**config.mk**
```make
export PLATFORM = asap7
export DESIGN_NAME = synth_spi_regs_flat
export DESIGN_NICKNAME = d
export VERILOG_FILES = /design/src/rtl/synth_spi_regs_if.sv /design/src/rtl/synth_spi_regs.sv /design/src/flat_wrapper.sv
export SDC_FILE = /design/constraint.sdc
export NUM_CORES = 1
export LEC_CHECK = 0
export ABC_CLOCK_PERIOD_IN_PS = 640
export BUFFER_PORTS_ARGS = -buffer_cell BUFx4_ASAP7_75t_R
export CORE_MARGIN = 1.2
export CORE_UTILIZATION = 60
export CORNER = WC
export DETAILED_ROUTE_END_ITERATION = 8
export HOLD_SLACK_MARGIN = 15.0
export PLACE_DENSITY = 0.93
export SLEW_MARGIN = 0
export SYNTH_ARGS = -nofsm -noshare
export SYNTH_HDL_FRONTEND = slang
export SYNTH_SLANG_ARGS = --single-unit
```
**constraint.sdc**
```tcl
# times in ps, capacitances in fF
create_clock -name clk -period 640 [get_ports clk]
set_input_delay 96 -clock clk [delete_from_list [all_inputs] [get_ports clk]]
set_output_delay 96 -clock clk [all_outputs]
set_load 2 [all_outputs]
```
**src/rtl/synth_spi_regs_if.sv**
```systemverilog
// SPI bus bundle between an external master and the synth_spi_regs slave.
// miso_oe lets the board tri-state miso while the slave is not selected.
interface synth_spi_regs_if;
   logic sclk;
   logic cs_n;
   logic mosi;
   logic miso;
   logic miso_oe;

   modport slave  (input sclk, cs_n, mosi, output miso, miso_oe);
   modport master (output sclk, cs_n, mosi, input miso, miso_oe);
endinterface

```
**src/rtl/synth_spi_regs.sv**
```systemverilog
// Oversampled mode-0 SPI slave register bank feeding synth's configuration and gate.
// Multi-byte fields go through shadows so synth never sees a half-written value.
module synth_spi_regs #(
   parameter logic [7:0] ID_VALUE = 8'hCD
) (
   input  logic            clk,
   input  logic            rst,
   synth_spi_regs_if.slave spi,
   output logic [7:0]      o_adsr_ai,
   output logic [7:0]      o_adsr_di,
   output logic [7:0]      o_adsr_s,
   output logic [7:0]      o_adsr_ri,
   output logic [31:0]     o_osc_count,
   output logic [15:0]     o_filter_a,
   output logic [15:0]     o_filter_b,
   output logic            o_trig
);
   typedef enum logic [1:0] {S_IDLE, S_CMD, S_DATA} state_t;

   state_t      r_state, w_state_nx;
   logic [1:0]  r_sclk_s, r_csn_s, r_mosi_s;
   logic        r_sclk_d, r_csn_d;
   logic        w_sclk, w_csn, w_mosi;
   logic        w_sclk_rise, w_sclk_fall, w_cs_fall, w_byte_done;
   logic [2:0]  r_bitcnt;
   logic [6:0]  r_shift;
   logic [7:0]  w_byte, w_rd_data, r_miso_sr;
   logic        r_wr, r_miso_oe;
   logic [6:0]  r_addr, w_addr_nx, w_rd_addr;
   logic [23:0] r_osc_sh;
   logic [7:0]  r_fa_sh, r_fb_sh;

   assign w_sclk      = r_sclk_s[1];
   assign w_csn       = r_csn_s[1];
   assign w_mosi      = r_mosi_s[1];
   assign w_sclk_rise = w_sclk & ~r_sclk_d;
   assign w_sclk_fall = ~w_sclk & r_sclk_d;
   assign w_cs_fall   = r_csn_d & ~w_csn;
   assign w_byte      = {r_shift, w_mosi};
   assign w_byte_done = (r_state != S_IDLE) && !w_csn && w_sclk_rise && (r_bitcnt == 3'd7);
   assign w_addr_nx   = r_addr + 7'd1;
   assign w_rd_addr   = (r_state == S_CMD) ? w_byte[6:0] : w_addr_nx;

   assign spi.miso    = r_miso_sr[7];
   assign spi.miso_oe = r_miso_oe;

   // Cleared synchronizers make cs_n look low, so a reset inside a frame cannot
   // fabricate a falling edge; the FSM waits for a genuine new frame.
   always_ff @(posedge clk) begin
      if (!rst) begin
         r_sclk_s <= '0;
         r_csn_s  <= '0;
         r_mosi_s <= '0;
         r_sclk_d <= 1'b0;
         r_csn_d  <= 1'b0;
      end else begin
         r_sclk_s <= {r_sclk_s[0], spi.sclk};
         r_csn_s  <= {r_csn_s[0], spi.cs_n};
         r_mosi_s <= {r_mosi_s[0], spi.mosi};
         r_sclk_d <= w_sclk;
         r_csn_d  <= w_csn;
      end
   end

   always_ff @(posedge clk) begin
      if (!rst) r_state <= S_IDLE;
      else      r_state <= w_state_nx;
   end

   always_comb begin
      w_state_nx = r_state;
      case (r_state)
         S_IDLE:  if (w_cs_fall) w_state_nx = S_CMD;
         S_CMD:   if (w_csn) w_state_nx = S_IDLE;
                  else if (w_byte_done) w_state_nx = S_DATA;
         S_DATA:  if (w_csn) w_state_nx = S_IDLE;
         default: w_state_nx = S_IDLE;
      endcase
   end

   always_comb begin
      w_rd_data = 8'h00;
      case (w_rd_addr)
         7'h00:   w_rd_data = o_adsr_ai;
         7'h01:   w_rd_data = o_adsr_di;
         7'h02:   w_rd_data = o_adsr_s;
         7'h03:   w_rd_data = o_adsr_ri;
         7'h04:   w_rd_data = o_osc_count[7:0];
         7'h05:   w_rd_data = o_osc_count[15:8];
         7'h06:   w_rd_data = o_osc_count[23:16];
         7'h07:   w_rd_data = o_osc_count[31:24];
         7'h08:   w_rd_data = o_filter_a[7:0];
         7'h09:   w_rd_data = o_filter_a[15:8];
         7'h0A:   w_rd_data = o_filter_b[7:0];
         7'h0B:   w_rd_data = o_filter_b[15:8];
         7'h0C:   w_rd_data = {7'd0, o_trig};
         7'h0F:   w_rd_data = ID_VALUE;
         default: w_rd_data = 8'h00;
      endcase
   end

   // The falling edge right after a load (bit counter back at 0) must not shift,
   // otherwise the MSB would be gone before the master samples it.
   always_ff @(posedge clk) begin
      if (!rst) begin
         r_bitcnt  <= 3'd0;
         r_shift   <= 7'd0;
         r_wr      <= 1'b0;
         r_addr    <= 7'd0;
         r_miso_sr <= 8'h00;
         r_miso_oe <= 1'b0;
      end else begin
         r_miso_oe <= (w_state_nx != S_IDLE);
         if (r_state == S_IDLE || w_csn) begin
            r_bitcnt  <= 3'd0;
            r_miso_sr <= 8'h00;
         end else begin
            if (w_sclk_rise) begin
               r_shift  <= w_byte[6:0];
               r_bitcnt <= r_bitcnt + 3'd1;
            end
            if (w_byte_done) begin
               if (r_state == S_CMD) begin
                  r_wr      <= w_byte[7];
                  r_addr    <= w_byte[6:0];
                  r_miso_sr <= w_byte[7] ? 8'h00 : w_rd_data;
               end else begin
                  r_addr    <= w_addr_nx;
                  r_miso_sr <= r_wr ? 8'h00 : w_rd_data;
               end
            end else if (w_sclk_fall && r_bitcnt != 3'd0) begin
               r_miso_sr <= {r_miso_sr[6:0], 1'b0};
            end
         end
      end
   end

   always_ff @(posedge clk) begin
      if (!rst) begin
         o_adsr_ai   <= 8'h10;
         o_adsr_di   <= 8'h10;
         o_adsr_s    <= 8'h80;
         o_adsr_ri   <= 8'h10;
         o_osc_count <= 32'h0000_0032;
         o_filter_a  <= 16'h4000;
         o_filter_b  <= 16'h4000;
         o_trig      <= 1'b0;
         r_osc_sh    <= 24'h00_0032;
         r_fa_sh     <= 8'h00;
         r_fb_sh     <= 8'h00;
      end else if (w_byte_done && r_state == S_DATA && r_wr) begin
         case (r_addr)
            7'h00:   o_adsr_ai <= w_byte;
            7'h01:   o_adsr_di <= w_byte;
            7'h02:   o_adsr_s  <= w_byte;
            7'h03:   o_adsr_ri <= w_byte;
            7'h04:   r_osc_sh[7:0]   <= w_byte;
            7'h05:   r_osc_sh[15:8]  <= w_byte;
            7'h06:   r_osc_sh[23:16] <= w_byte;
            7'h07:   o_osc_count <= {w_byte, r_osc_sh};
            7'h08:   r_fa_sh <= w_byte;
            7'h09:   o_filter_a <= {w_byte, r_fa_sh};
            7'h0A:   r_fb_sh <= w_byte;
            7'h0B:   o_filter_b <= {w_byte, r_fb_sh};
            7'h0C:   o_trig <= w_byte[0];
            default: ;
         endcase
      end
   end
endmodule

```
**src/flat_wrapper.sv**
```systemverilog
// flat-port wrapper written by rule: the top's interface ports become plain ports
module synth_spi_regs_flat 
#(
   parameter logic [7:0] ID_VALUE = 8'hCD
)
  (clk, rst, o_adsr_ai, o_adsr_di, o_adsr_s, o_adsr_ri, o_osc_count, o_filter_a, o_filter_b, o_trig, spi_sclk, spi_cs_n, spi_mosi, spi_miso, spi_miso_oe);
  synth_spi_regs_if spi_i ();
  input  logic clk;
  input  logic rst;
  output logic [7:0] o_adsr_ai;
  output logic [7:0] o_adsr_di;
  output logic [7:0] o_adsr_s;
  output logic [7:0] o_adsr_ri;
  output logic [31:0] o_osc_count;
  output logic [15:0] o_filter_a;
  output logic [15:0] o_filter_b;
  output logic o_trig;
  input wire logic [$bits(spi_i.sclk)-1:0] spi_sclk;
  input wire logic [$bits(spi_i.cs_n)-1:0] spi_cs_n;
  input wire logic [$bits(spi_i.mosi)-1:0] spi_mosi;
  output wire logic [$bits(spi_i.miso)-1:0] spi_miso;
  output wire logic [$bits(spi_i.miso_oe)-1:0] spi_miso_oe;
  assign spi_i.sclk = spi_sclk;
  assign spi_i.cs_n = spi_cs_n;
  assign spi_i.mosi = spi_mosi;
  assign spi_miso = spi_i.miso;
  assign spi_miso_oe = spi_i.miso_oe;
  synth_spi_regs #(.ID_VALUE(ID_VALUE)) u_core (.clk(clk), .rst(rst), .spi(spi_i), .o_adsr_ai(o_adsr_ai), .o_adsr_di(o_adsr_di), .o_adsr_s(o_adsr_s), .o_adsr_ri(o_adsr_ri), .o_osc_count(o_osc_count), .o_filter_a(o_filter_a), .o_filter_b(o_filter_b), .o_trig(o_trig));
endmodule
```
==> impl_results.md <==
- Status: finished, final reports clean
- Core ar.: between 200 and 250 um2
- Share of post-route cells with drive strength above 1: 0.3708
- RSZ-0062 raised after global routing: no
- Flops & latches, synth: 174
- Final hold slack: about 34 ps
- Post-synthesis instance area: approximately 130 um2
- I/O Buffers: 103
- Sink Count: between 150 and 200
- Final setup viols: 0
- DR pass1 iterations: 6
- Grt ovf: 0
- Vias in the first global route: between 8k and 9k
- Slew headroom: 0.3159
- CTS tree: done
- Worst skew pair latency: approximately 130 ps
- IO Count: roughly 100
- Row Count: 54
- CTS buffer count: 17
- Hold Path Origin: spi_mosi
- H-tree Lvls: 4
- Initial Util: 0.6192
- Fmax: around 1600 MHz
- Peak VDD IR: around 1.7 mV
- Setup Skew: roughly 9 ps
- Reg2reg path depth: 9
- Setup TNS Final: 0 ps
- Detailed Place HPWL: about 2200 um
- First-pass GRT wire length: 4643 um
- Gpl congestion: 0.6638
- Crit path DAT: 730 ps
- Worst setup path startpoint: u_core.r_state[1]
- Total power: ~490 uW
- Layout area overhead: 4.139%
- Sequential-to-total area share from yosys stat: 0.3771
- Worst Setup Slack, final: between 10 and 15 ps
- Routed via count: ~9.8k
- Area contributors post-synth: DFFHQNx1, OA211x2, BUFx2
- CP Launch Type: register
- # nets final: between 1k and 1.5k
- Ratio of routed vias to standard cells: roughly 8.3
- Pre-CTS WS: 33.76 ps
- Antenna viol nets, final: 0
- Syn Inst Count: 1125
- Avg Cell Area, Syn: 0.1196 um2
- Die area: 301.9 um2
- CTS Buffer Depth: 2
- Post-synth top area share: 0.3771
- Largest area contributor in the netlist: DFFHQNx1
- Unique masters post-synth: 35
- Chip Width: between 15 and 20 um
- Placed Area: around 130 um2
- Hold Vio Cnt, Final: 0
- DRT iter0 DRCs: around 470
- Total routed wirelength: roughly 3100 um
- Root Buffer: BUFx4
- Reg-to-Reg Start: u_core.r_state[1]
- DR WL/cell: between 2 and 3 um
- Critical Path End Type: register
- Syn Nets: roughly 1.1k
- Gr usage total: 0.1215
- Pwr per Cell Area: ~3500 nW/um2
- Final worst path period share: 0.9798
- Post-route cell area: roughly 140 um2
- Required time worst endpoint: roughly 740 ps
- Drt drc: 0
- Ant. Diodes: 0
- Hold Path Class: primary input to register
- Slew @ Worst Pin: 218.9 ps
- Leak pwr: 2.219 uW
- Die H: roughly 17 um
- Clk pin slew, worst setup/hold paths: around 26 ps
- Crit path kind: register to register
- Max Cap Viol: 0
- Tmin final: about 630 ps
- Hold Crit Depth: 3
- Synthesis Warnings: 1
- Largest net degree at the start of global routing: 80
- Crit Path Max Fanout: 11
- Max-slew violation count: 0
metrics by stage:
stage,utilization,cells
after floorplan,-,1125
after global placement,0.6161,1149
after detailed placement,0.6161,1149
after CTS,0.6449,1184
after global routing,0.6449,1184
final,0.6449,1184
metal layers:
| layer | up-vias | wire (um) | GRT usage |
|---|---|---|---|
| M1 | 3582 | - | - |
| M2 | 5054 | 1044 | 0.2830 |
| M4 | 124 | 492 | 0.04862 |
| M5 | 5 | 93 | 0.03040 |
| M7 | - | 0 | 0 |
| M6 | 0 | 5 | 0 |
| M3 | 1025 | 1450 | 0.2328 |
cells in the final DEF (no fill, tap or decap), types with 2 or more instances in the layout:
cell / count
DFFHQNx1: 174
BUFx3: 5
INVx6: 2
BUFx10: 17
NOR3x1: 2
OA22x2: 16
AOI21x1: 9
OAI21x1: 11
BUFx4f: 2
AO221x1: 10
OA21x2: 9
BUFx6f: 4
AND5x1: 5
BUFx24: 2
INVx1: 143
AO211x2: 2
OR2x2: 17
AOI211x1: 2
OR5x1: 9
INVx3: 2
XOR2x2: 2
BUFx4: 104
AND2x2: 23
OR4x1: 32
AOI22x1: 2
OA222x2: 2
OA211x2: 152
NOR2x1: 11
AND3x1: 15
BUFx2: 30
AO21x1: 39
AND4x1: 17
OR3x1: 66
NAND2x1: 128
cell usage after synthesis, drive strengths merged:
| cell type | n |
|---|---|
| BUF | 221 |
| DFFHQN | 174 |
| OA211 | 152 |
| INV | 145 |
| NAND2 | 128 |
| OR3 | 66 |
| AO21 | 39 |
| OR4 | 32 |
| AND2 | 23 |
| AND4 | 17 |
| OR2 | 17 |
| OA22 | 16 |
| AND3 | 15 |
| NOR2 | 12 |
| OAI21 | 11 |
| AO221 | 10 |
| AOI21 | 9 |
| OA21 | 9 |
| OR5 | 9 |
| AND5 | 5 |
| AO211 | 2 |
| AOI211 | 2 |
| AOI22 | 2 |
| NOR3 | 2 |
| OA222 | 2 |
| XOR2 | 2 |
| AO22 | 1 |
| AO32 | 1 |
| OA33 | 1 |
worst paths after layout:
check                                        endpoint  slack [ps]
worst max register to register    u_core.r_miso_sr[6]          13
worst max-delay path              u_core.r_miso_sr[6]          13
worst min register to register  u_core.o_osc_count[4]          90
worst min-delay path               u_core.r_mosi_s[0]          34
what timing repair did:
item                                    4_1_cts  5_1_grt
hold endpoints to repair                      3        0
hold buffers                                  3        0
resized for setup                             0        0
setup buffers                                 0        0
endpoints found under the setup margin        0        0
where the power goes:
group | internal (uW) | total, uW | switching [uW]
Combinational | 3.22 | 11.5 | 6.61
Sequential | 254 | 255 | 0.531
Clock | 130 | 228 | 98.6
sequential cells by signal (all words and copies together) (netlist names), 16 cells and up:
signal	flops
u_core.o_filter_a	16
u_core.o_filter_b	16
u_core.o_osc_count	32
u_core.r_osc_sh	24
critical path, stage by stage, from the launching register on:
cell and delay (ps):
DFFHQNx1 122, INVx1 76, OA21x2 51, AO32x1 81, BUFx3 62, OR2x2 51, OR3x1 48, OA211x2 57
AND5x1 35, AOI21x1 17
area by class of cell:
type	instances	area, um2
fillers	1035	77.17
multi-input cells	585	60.20
flip-flops and latches	174	50.74
repair buffers	140	13.62
inverters	145	6.401
clock buffers	25	4.899
well taps	108	3.149
clock inverters	7	1.123
logic make-up (layout without fill, tap and decap cells):
| kind of cell | Yosys count | count (layout) | share of synthesized area |
|---|---|---|---|
| xor gates and xnor gates | 2 | 2 | 0.002384 |
| DFF | 174 | 174 | 0.3771 |
| and+or+nand+nor | 326 | 326 | 0.2218 |
| buffers and inverters | 366 | 317 | 0.1755 |
| AOI/OAI and AO/OA | 257 | 257 | 0.2232 |
(Power assumes the default switching activity.)
